<file path="src/rtl/sr_bank_driver.sv">
// Write-side sequencer for a bank of SR flip-flops: pulse s/r, settle, read back, retry.
// Define SR_BANK_DRIVER_TOGGLE_EN to drive changing bits with the s=r=1 toggle code.
//
// state  | meaning
// IDLE   | waiting for a target word, in_ready high
// DRIVE  | one-cycle s/r excitation pulse on the bank
// SETTLE | SETTLE_CYC quiet cycles while the bank settles
// VERIFY | compare bank readback to target; finish, retry or give up

module sr_bank_driver #(
   parameter int WIDTH      = 8,
   parameter int SETTLE_CYC = 2,
   parameter int MAX_RETRY  = 3,
   parameter int RC_W       = 2
) (
   input  logic             cp,
   input  logic             rst,
   input  logic             in_valid,
   output logic             in_ready,
   input  logic [WIDTH-1:0] in_data,
   input  logic [WIDTH-1:0] q_in,
   output logic [WIDTH-1:0] s_out,
   output logic [WIDTH-1:0] r_out,
   output logic             busy,
   output logic             done,
   output logic             err,
   output logic [RC_W-1:0]  retry_cnt,
   output logic [7:0]       err_cnt
);

   typedef enum logic [1:0] {ST_IDLE, ST_DRIVE, ST_SETTLE, ST_VERIFY} state_t;

   localparam int              SC_W         = (SETTLE_CYC > 1) ? $clog2(SETTLE_CYC) : 1;
   localparam logic [SC_W-1:0] LP_SETTLE_LD = SC_W'(SETTLE_CYC - 1);
   localparam logic [RC_W-1:0] LP_MAX_RETRY = RC_W'(MAX_RETRY);

   state_t           r_state;
   state_t           w_state_nxt;
   logic [SC_W-1:0]  r_settle_cnt;
   logic [WIDTH-1:0] r_target;
   logic [WIDTH-1:0] w_tgt;
   logic [WIDTH-1:0] w_diff;
   logic [WIDTH-1:0] w_s;
   logic [WIDTH-1:0] w_r;
   logic             w_accept;
   logic             w_match;
   logic             w_settle_tc;
   logic             w_retry_ok;

   assign in_ready    = (r_state == ST_IDLE);
   assign busy        = ~in_ready;
   assign w_accept    = in_valid & in_ready;
   assign w_match     = (q_in == r_target);
   assign w_settle_tc = (r_settle_cnt == '0);
   assign w_retry_ok  = (retry_cnt < LP_MAX_RETRY);

   // Excitation is computed from in_data on accept and from the latched target on retries.
   assign w_tgt  = (r_state == ST_IDLE) ? in_data : r_target;
   assign w_diff = w_tgt ^ q_in;

`ifdef SR_BANK_DRIVER_TOGGLE_EN
   assign w_s = w_diff;
   assign w_r = w_diff;
`else
   assign w_s = w_tgt & ~q_in;
   assign w_r = ~w_tgt & q_in;
`endif

   always_ff @(posedge cp) begin
      if (rst) r_state <= ST_IDLE;
      else     r_state <= w_state_nxt;
   end

   always_comb begin
      w_state_nxt = r_state;
      case (r_state)
         ST_IDLE:   if (w_accept) w_state_nxt = ST_DRIVE;
         ST_DRIVE:  w_state_nxt = ST_SETTLE;
         ST_SETTLE: if (w_settle_tc) w_state_nxt = ST_VERIFY;
         ST_VERIFY: begin
            if (w_match)         w_state_nxt = ST_IDLE;
            else if (w_retry_ok) w_state_nxt = ST_DRIVE;
            else                 w_state_nxt = ST_IDLE;
         end
         default:   w_state_nxt = ST_IDLE;
      endcase
   end

   always_ff @(posedge cp) begin
      if (rst) begin
         s_out        <= '0;
         r_out        <= '0;
         done         <= 1'b0;
         err          <= 1'b0;
         retry_cnt    <= '0;
         err_cnt      <= '0;
         r_target     <= '0;
         r_settle_cnt <= '0;
      end else begin
         s_out <= '0;
         r_out <= '0;
         done  <= 1'b0;
         err   <= 1'b0;
         case (r_state)
            ST_IDLE: begin
               if (w_accept) begin
                  r_target  <= in_data;
                  retry_cnt <= '0;
                  s_out     <= w_s;
                  r_out     <= w_r;
               end
            end
            ST_DRIVE:  r_settle_cnt <= LP_SETTLE_LD;
            ST_SETTLE: if (!w_settle_tc) r_settle_cnt <= r_settle_cnt - 1'b1;
            ST_VERIFY: begin
               if (w_match) begin
                  done <= 1'b1;
               end else if (w_retry_ok) begin
                  retry_cnt <= retry_cnt + 1'b1;
                  s_out     <= w_s;
                  r_out     <= w_r;
               end else begin
                  err <= 1'b1;
                  if (err_cnt != 8'hFF) err_cnt <= err_cnt + 8'd1;
               end
            end
            default: ;
         endcase
      end
   end

endmodule

</file>
<file path="config.mk">
export PLATFORM = asap7
export DESIGN_NAME = sr_bank_driver
export DESIGN_NICKNAME = d
export VERILOG_FILES = /design/src/rtl/sr_bank_driver.sv
export SDC_FILE = /design/constraint.sdc
export NUM_CORES = 1
export LEC_CHECK = 0
export BUFFER_PORTS_ARGS = -buffer_cell BUFx2_ASAP7_75t_R
export CAP_MARGIN = 10
export CORE_MARGIN = 1
export CORE_UTILIZATION = 55
export CORNER = BC
export CTS_BUF_LIST = BUFx8_ASAP7_75t_R
export DETAILED_ROUTE_END_ITERATION = 8
export PLACE_DENSITY = 0.86
export SETUP_SLACK_MARGIN = 15.0
export SYNTH_ARGS = -nofsm -noshare
export SYNTH_HDL_FRONTEND = slang
export SYNTH_SLANG_ARGS = --single-unit
</file>
<file path="constraint.sdc">
# times in ps, capacitances in fF
create_clock -name cp -period 270 [get_ports cp]
set_clock_uncertainty 15 [all_clocks]
set_input_delay 54 -clock cp [delete_from_list [all_inputs] [get_ports cp]]
set_output_delay 54 -clock cp [all_outputs]
set_load 2 [all_outputs]
</file>
# Yosys cells after proc, flatten, opt, wreduce, memory -nomap -nowiden
# Cells that the tools add are included.
dict set report word_totals {
  register_bits 39
  output_inout_bits 30
  elab_cells 62
}
dict set report classes {
  n_addsub 3
  n_lt_le_gt_ge 1
  n_eq_ne 9
  n_mux 22
  bitwise 9
  n_reduce_logical 9
}
# op count
set op_table {}
lappend op_table {{two-way mux 8 bit} 7}
lappend op_table {{case mux 8 bit (2 select lines)} 2}
lappend op_table {{bitwise AND 8 bit} 2}
lappend op_table {{inverter 8 bit} 2}
lappend op_table {{two-way mux 2 bit} 5}
lappend op_table {{adder 8 x 1 -> 8 bit (second input constant)} 1}
lappend op_table {{equality test 8 bit} 1}
lappend op_table {{!= test 8 bit (second input constant)} 1}
lappend op_table {{case mux 2 bit (4 select lines)} 1}
lappend op_table {{AND reduction 4 bit} 2}
lappend op_table {{!= test 2 bit (second input constant)} 3}
lappend op_table {{two-way mux 1 bit} 5}
lappend op_table {{equality test 2 bit (second input constant)} 2}
lappend op_table {{inverter 1 bit} 4}
lappend op_table {{case mux 2 bit (2 select lines)} 1}
lappend op_table {{AND reduction 2 bit} 2}
lappend op_table {{nonzero test 2 bit} 2}
lappend op_table {{OR reduction 3 bit} 1}
lappend op_table {{adder 2 x 1 -> 2 bit (second input constant)} 1}
lappend op_table {{equality test 2 x 1 -> 1 bit (second input constant)} 1}
lappend op_table {{zero test 2 bit} 1}
lappend op_table {{less-than comparator 2 bit (second input constant)} 1}
lappend op_table {{!= test 2 x 1 -> 1 bit (second input constant)} 1}
lappend op_table {{case mux 1 bit (2 select lines)} 1}
lappend op_table {{3 further kinds} 3}

# Longest topological paths before layout
# Gate-level depths: netlist of run 1.
dict set report depth {
  word_depth 7
  depth_mapped 7
  depth_no_buf 5
}

# Worst setup path after synthesis of run 1
# OpenSTA, ideal clock, no wires.
dict set report synth_timing {
  path_kind {input -> register}
  start {input port q_in[2]}
  end {register err_cnt[4]}
  t_arrival_ps 171.4
  t_required_ps 244.9
  path_slack_ps 73.5
  path_stages 6
  n_path_buf 1
  cell_sequence {XOR2x2 > AND4x2 > AND2x4 > BUFx12f > OAI21x1 > OA211x2}
}
dict set report synth_between {
  elab_chain_len 3
}
# element line_no
set synth_lines {}
lappend synth_lines {{start, declared} 21} ;# input logic [WIDTH-1:0] q_in,
lappend synth_lines {{equality test 8 bit} 53} ;# assign w_match = (q_in == r_target);
lappend synth_lines {{inverter 1 bit (no line)} n/a}
lappend synth_lines {{AND reduction 4 bit (no line)} n/a}
lappend synth_lines {{end signal, assigned} 124} ;# if (err_cnt != 8'hFF) err_cnt <= err_cnt + 8'd1;
lappend synth_lines {{end, declared} 28} ;# output logic [7:0] err_cnt
# No other way between the ends.
# A chain may end at the register's enable or synchronous reset.

# Worst setup path in the final report of run 1
dict set report layout_timing {
  start {register r_state[1]}
  end {output port busy}
}
dict set report layout_between {
  elab_chain_len 2
}
# element line_no
set layout_lines {}
lappend layout_lines {{start, declared} 37} ;# state_t r_state;
lappend layout_lines {{start signal, assigned} 71} ;# else r_state <= w_state_nxt;
lappend layout_lines {{zero test 2 bit} 50} ;# assign in_ready = (r_state == ST_IDLE);
lappend layout_lines {{inverter 1 bit} 51} ;# assign busy = ~in_ready;
lappend layout_lines {{end, declared} 24} ;# output logic busy,
# No other way between the ends.

==> impl_metrics.yaml, run 1 <==
layout:
  fin_util_pct: 68.62
  layout-drive-gt1-share_pct: 44.09
  final_nets: 272
  antenna_cells: 0
  area.growth.synth_to_final_pct: 19.62
  instances_no_fill: 304
cts:
  insertion_delay_ps: 36
  cts-buffers-inserted: 5
  clock_sinks: 39
  htreeDepth: 2
  clk_pin_slew_ps: 13
  cts_setup_buffers: 0
  cts_resized: 0
  root_buffer: "BUFx8"
  hold_buffers: 0
  clk_path_buf_depth: 2
  cts_tree: "built"
sta:
  period_needed_ps: 243.1
  hold_viol_final: 0
  fmax_ghz: 4.114
  grt_setup_unrepaired: "no"
  finalCritPeriodShare_pct: 90.02
  final_max_slew_viol_count: 0
  tightest_slew_ps: 81.84
  fin_tns_setup_ps: 0
  setup_violations: 0
  fin_ws_ps: 26.94
  timing.slew.headroom_pct: 74.42
logic_synthesis:
  syn_inst: 207
  netlist.area_leader.share_pct: 42.16
  ys_warn_count: 1
  synth_common_cells: "DFFHQNx1, INVx1, NAND2x1"
  yosysUniqueCellTypes: 29
  synth_top_area_cell: "DFFHQNx1"
  synthFlopType: "DFFHQNx1"
  syn_area_per_cell_sq_um: 0.1303
  syn-num-nets: 226
  synthTopCellsByArea: "DFFHQNx1, INVx1, OA211x2"
  ys_seq_area_share_pct: 42.16
  yosys_register_bits: 39
  synth_async_sr_flop_share_pct: 0
  syn_area_sq_um: 26.97
floorplan:
  die-height_um: 9.002
  start_util_pct: 57.36
  pin_count: 49
  die_area_sq_um: 81.04
  rows: 25
  die_w_um: 9.002
  core_sq_um: 47.02
setup_path:
  cp.required_ps: 201
  worstSetupStartpointType: "flop"
  timing.rr.start: "r_state[0]"
  critPathArrivalTime_ps: 174
  cp-end-kind: "primary output"
  rrSetupSlack_ps: 74
  crit_type: "reg -> out"
  cp-endpoint: "busy"
  cp_max_fo: 25
  critPathLaunch: "r_state[1]"
  r2r_end: "s_out[1]"
  reg2regPathDepth: 5
grt:
  grtUsageTotal_pct: 6.990
  grt_max_degree: 26
  grt_pass1_wl_um: 721
  grt_overflow: 0
  grt_pass1_vias: 1667
pwr:
  peakVddDrop_uv: 4605
  clockPowerShare_pct: 31.4
  cellLeakagePower_nw: 20.34
  p_seq_share_pct: 42.0
  intPower_mw: 0.4483
  pwr-share-comb_pct: 26.6
  power_density_nw_per_um2: 19440
  p_sw_mw: 0.1788
  swShare_pct: 28.51
routing:
  first_pass_iters: 2
  drtAntennaViolNets: 0
  wl_per_cell_um: 1.434
  drt_first_iter_violations: 20
  num_vias: 1841
  drc: 0
  viasPerCell: 6.056
  wl_um: 436
run_status:
  run_status: "completed"
placement:
  io_buffers: 48
  pre_cts_slack_ps: 56.11
  hpwl_um: 330.3
  dp_cells: 296
  place_congestion: 0.4904
worst_hold_path:
  hold_depth: 2
  hold_class: "in -> reg"
run:
  max_cap_viol_count: 0
power by group through the flow:
stage / clock network, mW / registers (mW) / logic [mW]
3_5_place_dp: 0 / 0.270 / 0.167
2_1_floorplan: 0 / 0.264 / 0.155
3_3_place_gp: 0 / 0.270 / 0.165
5_1_grt: 0.204 / 0.265 / 0.175
4_1_cts: 0.198 / 0.264 / 0.168
6_report: 0.197 / 0.263 / 0.167
per-stage QoR:
step / instance area [sq um] / total power [mW] / hold WS (ps)
final: 32.27 / 0.6271 / 15.30
after global routing: 32.27 / 0.6435 / 15.22
after CTS: 32.27 / 0.6292 / 15.19
after detailed placement: 30.95 / 0.4375 / 29.73
after global placement: 30.95 / 0.4352 / 29.25
after floorplan: 26.97 / 0.4184 / 26.88
registers in the layout, indices dropped and copies added, names as in the netlist:
name          flops
s_out             8
r_state           2
err               1
r_settle_cnt      1
r_target          8
r_out             8
done              1
retry_cnt         2
err_cnt           8
kinds of logic after synthesis:
kind of cell / count (synthesis) / share of synthesized area (%)
AOI/OAI and AO/OA: 43 / 18.16
and+or+nand+nor: 66 / 23.57
buffers and inverters: 49 / 10.22
DFF: 39 / 42.16
xor gates and xnor gates: 9 / 5.405
adders and majority gates: 1 / 0.4865
worst max-delay path, stage by stage, from the launching register on:
cell and delay (ps):
DFFHQNx1 57, AND2x4 27, INVx3 25, BUFx2 24
worst min-delay path by stage:
stage	startpoint	end	slack [ps]
CTS	q_in[4]	r_out[4]	15
detailed placement	err_cnt[6]	err_cnt[6]	30
global route	q_in[4]	r_out[4]	15
floorplan	err_cnt[6]	err_cnt[6]	27
finish	q_in[4]	r_out[4]	15
global placement	err_cnt[6]	err_cnt[6]	29
metal layers:
layer	up-vias	part of all wire [%]	track usage, %	routed length (um)
M1	771	-	-	-
M4	32	10	3.177	45
M6	0	0	0	0
M7	-	0	0	0
M3	104	46	13.16	201
M5	0	4.1	2.399	18
M2	934	39	15.55	169
final cells by class:
| cell class | count | area, sq um |
|---|---|---|
| fill | 257 | 14.76 |
| inverter | 40 | 1.779 |
| multi-input combinational | 119 | 12.85 |
| timing repair buffer | 48 | 3.499 |
| tap | 50 | 1.458 |
| sequential | 39 | 11.37 |
| clock inverter | 1 | 0.08748 |
| clock buffer | 7 | 1.225 |
cells in the final DEF, fill, tap and decap left out, drive strengths merged, types with 2 or more instances in the layout:
cell / instances
XOR2: 9
BUF: 55
DFFHQN: 39
NAND2: 19
OA211: 14
OA21: 12
OR5: 4
AND4: 2
INV: 41
OAI21: 14
AND3: 19
NOR2: 6
OR4: 5
OR3: 5
AND2: 5
Note: power is estimated with default switching activity, not from simulation.
==> run 2: changes to the inputs <==
CORE_UTILIZATION = 40   (was 55)
PLACE_DENSITY = 0.67   (was 0.86)
==> run 2 against run 1 <==
  * Die area is 29% higher
  * Sequential share of layout area is 0.095 points lower
  * Total power decreased by 3.9%
  * Non-clock buffer count unchanged
  * Count of clock-buffer cells in the layout fell by 2
  * Utilization fell by 20 points
  * Register-to-register slack about the same
  * Sequential power is essentially flat
  * Critical path type unchanged
  * Largest cell class unchanged
==> impl_metrics.yaml, run 2 (synthesis results as in run 1) <==
run_status:
  run_status: "completed"
setup_path:
  cp_max_fo: 25
  crit_type: "reg -> out"
  worstSetupStartpointType: "flop"
  timing.rr.start: "r_target[2]"
  r2r_end: "s_out[6]"
  rrSetupSlack_ps: 75
  slowest_stage: "DFFHQNx1"
  critPathLaunch: "r_state[0]"
  reg2regPathDepth: 5
  cp-endpoint: "busy"
  cp.required_ps: 201
  path_cells: "AND2x4 > INVx3 > BUFx2"
  critical-path-max-stage-delay_ps: 57
  critPathArrivalTime_ps: 174
  cp-end-kind: "primary output"
floorplan:
  core_sq_um: 66.05
  die-height_um: 10.21
  start_util_pct: 40.84
  die_w_um: 10.21
  rows: 30
  die_area_sq_um: 104.3
  pin_count: 49
sta:
  fin_ws_ps: 27.18
  final_max_slew_viol_count: 0
  grt_setup_unrepaired: "no"
  period_needed_ps: 242.8
  hold_viol_final: 0
  setup_violations: 0
  finalCritPeriodShare_pct: 89.93
  timing.slew.headroom_pct: 73.62
  tightest_slew_ps: 84.42
  fmax_ghz: 4.118
  fin_tns_setup_ps: 0
routing:
  drtAntennaViolNets: 0
  num_vias: 1838
  drc: 0
  drt_first_iter_violations: 26
  viasPerCell: 5.854
  wl_per_cell_um: 1.392
  first_pass_iters: 2
  wl_um: 437
layout:
  multi_input_area_sq_um: 12.85
  regArea_sq_um: 11.37
  final_nets: 272
  layout_commonest_cell: "BUFx2"
  layout-drive-gt1-share_pct: 44.09
  antenna_cells: 0
  area.growth.synth_to_final_pct: 19.95
  nFillCells: 338
  mostFrequentLayoutCells: "BUFx2, INVx1, DFFHQNx1, NAND2x1"
cts:
  cts_setup_buffers: 0
  cts_tree: "built"
  clock_sinks: 39
  cts_resized: 0
  root_buffer: "BUFx8"
  clk_pin_slew_ps: 12
  htreeDepth: 2
  hold_buffers: 0
  cts-buffers-inserted: 5
  insertion_delay_ps: 37
  clk_path_buf_depth: 2
worst_hold_path:
  hold_depth: 2
  hold_class: "in -> reg"
grt:
  grt_pass1_vias: 1725
  grtUsageTotal_pct: 5.446
  grt_max_degree: 26
  grt_overflow: 0
  grt_pass1_wl_um: 719
pwr:
  cellLeakagePower_nw: 20.14
  power_density_nw_per_um2: 18620
  peakVddDrop_uv: 3604
placement:
  hpwl_um: 326.4
  io_buffers: 48
  pre_cts_slack_ps: 54.27
  place_congestion: 0.5041
run:
  max_cap_viol_count: 0
[run 2: critical path, delay by kind of cell (launching register included)]
kind,cells,cell delay (ps)
buffers and inverters,2,50
DFF,1,57
and+or+nand+nor,1,26
[run 2: worst min-delay path by stage]
stage | startpoint | to
3_3_place_gp | err_cnt[6] | err_cnt[6]
4_1_cts | q_in[4] | r_out[4]
5_1_grt | q_in[4] | r_out[4]
3_5_place_dp | err_cnt[6] | err_cnt[6]
2_1_floorplan | err_cnt[6] | err_cnt[6]
6_report | q_in[6] | r_out[6]
[run 2: area by class of cell]
type,count,share of cell area [%]
timing repair buffer,48,10.82
clock buffer,5,2.704
tap,60,5.408
inverter,40,5.498
sequential,39,35.15
clock inverter,3,0.7210
multi-input combinational,119,39.70
[run 2: metrics by stage]
step                      power [mW]  instance area, sq um  utilization (%)  instances  hold slack, ps
after floorplan               0.4184                 26.97                -        207           26.88
after global placement        0.4368                 31.24            47.31        306           29.24
after detailed placement      0.4377                 31.24            47.31        306           29.03
after CTS                     0.6061                 32.35            48.98        314           15.16
after global routing          0.6203                 32.35            48.98        314           14.48
final                         0.6023                 32.35            48.98        314           15.41
[run 2: metal layers]
layer,vias up,routed length (um),global-route usage [%]
M7,-,0,0
M6,0,0,0
M5,0,26,2.585
M4,32,43,2.644
M3,89,197,9.982
M2,945,170,11.64
M1,772,-,-
[run 2: power breakdown]
group | switching (mW) | internal (mW) | leakage [nW]
Clock | 0.0827 | 0.0900 | 0.924
Sequential | 0.0168 | 0.246 | 6.39
Combinational | 0.0840 | 0.0829 | 12.8
==> run 3: changes to the inputs <==
PLACE_DENSITY = 0.65   (was 0.67)
==> run 3 against run 2 <==
  * Utilization rose by 0.11 points
  * Via count fell by 1.9%
  * Combinational power barely moved
  * Routed wire length fell by 0.69%
  * Critical endpoint unchanged
  * Final cell count did not move
  * Largest cell class unchanged
  * Largest power group unchanged
  * Total power rose by 1.5%
  * Setup slack improved by 1.1 ps
  * Critical path type unchanged
  * Critical path depth did not move
  * Sequential cell count did not move
  * Sequential power barely moved
  * First-iteration DRC count rose by 46%
==> impl_metrics.yaml, run 3 (synthesis results as in run 1) <==
setup_path:
  path_cells: "AND2x4 > INVx3 > BUFx2"
  worstSetupStartpointType: "flop"
  cp_max_fo: 25
  cpLargestDelayFamily: "flip-flops"
  slowest_stage: "DFFHQNx1"
  crit_buf_inv: 2
  critical-path-max-stage-delay_ps: 56
  cp-end-kind: "primary output"
  cp.required_ps: 201
  crit_type: "reg -> out"
  critPathArrivalTime_ps: 173
sta:
  grt_setup_unrepaired: "no"
  finalCritPeriodShare_pct: 89.54
  period_needed_ps: 241.8
  timing.slew.headroom_pct: 73.40
  fmax_ghz: 4.136
  final_max_slew_viol_count: 0
  setup_violations: 0
  tightest_slew_ps: 85.12
  hold_viol_final: 0
  hold_slack_ps: 15.37
  fin_tns_setup_ps: 0
  fin_ws_ps: 28.25
floorplan:
  pin_count: 49
  core_sq_um: 66.05
  start_util_pct: 40.84
  rows: 30
  die_w_um: 10.21
  die-height_um: 10.21
  die_area_sq_um: 104.3
grt:
  grt_max_degree: 26
  grt_pass1_vias: 1687
  grt_pass1_wl_um: 705
  grtUsageTotal_pct: 5.410
  grt_overflow: 0
layout:
  fin_util_pct: 49.09
  final_nets: 272
  final_area_sq_um: 32.43
  instances_no_fill: 314
  mostFrequentLayoutCells: "BUFx2, INVx1, DFFHQNx1, NAND2x1"
  antenna_cells: 0
  layout_commonest_cell: "BUFx2"
  area.growth.synth_to_final_pct: 20.22
  nFillCells: 367
  layout-drive-gt1-share_pct: 44.09
routing:
  drtAntennaViolNets: 0
  drc: 0
  wl_per_cell_um: 1.382
  num_vias: 1803
  viasPerCell: 5.742
  wl_um: 434
  first_pass_iters: 2
  drt_first_iter_violations: 38
cts:
  cts_resized: 0
  insertion_delay_ps: 36
  clk_path_buf_depth: 2
  cts_setup_buffers: 0
  clk_pin_slew_ps: 13
  hold_buffers: 0
  cts-buffers-inserted: 5
  clock_sinks: 39
  root_buffer: "BUFx8"
  cts_tree: "built"
  htreeDepth: 2
placement:
  hpwl_um: 322.9
  dp_cells: 306
  pre_cts_slack_ps: 54.98
  place_congestion: 0.4920
  place_area_sq_um: 31.24
  io_buffers: 48
run:
  max_cap_viol_count: 0
pwr:
  finalPower_mw: 0.6116
  cellLeakagePower_nw: 20.21
  power_density_nw_per_um2: 18860
  peakVddDrop_uv: 4996
run_status:
  run_status: "completed"
worst_hold_path:
  hold_class: "in -> reg"
## run 3: cell count changes in the layout (fill, tap and decap cells not counted)
| cell | before | now |
|---|---|---|
| BUFx8 | 5 | 6 |
| INVx5 | 1 | 0 |
## run 3: area by class of cell
cell class              count  area, sq um  area share [%]
well taps                  60        1.750           5.396
inverters                  40        1.779           5.486
multi-input cells         119        12.85           39.61
clock buffers               6        1.050           3.237
clock inverters             2       0.1312          0.4047
repair buffers             48        3.499           10.79
flip-flops and latches     39        11.37           35.07
## run 3: per-layer routing
layer  up-vias  GRT usage (%)  wire [um]
M1         772              -          -
M3          81          9.858        185
M2         919          11.30        179
M7           -              0          0
M4          31          2.925         40
M6           0              0          0
M5           0          2.627         29
## run 3: power breakdown
group / internal (mW) / total (mW) / switching [mW]
clock network: 0.104 / 0.182 / 0.0782
registers: 0.246 / 0.263 / 0.0167
logic: 0.0830 / 0.167 / 0.0839
total: 0.433 / 0.612 / 0.179
## run 3: final timing paths
check          endpoint  startpoint  slack [ps]  cells past startpoint
max                busy  r_state[1]          28                      3
min            r_out[2]     q_in[2]          15                      2
max reg2reg    s_out[6]  r_state[0]          72                      5
min reg2reg  err_cnt[6]  err_cnt[6]          30                      1
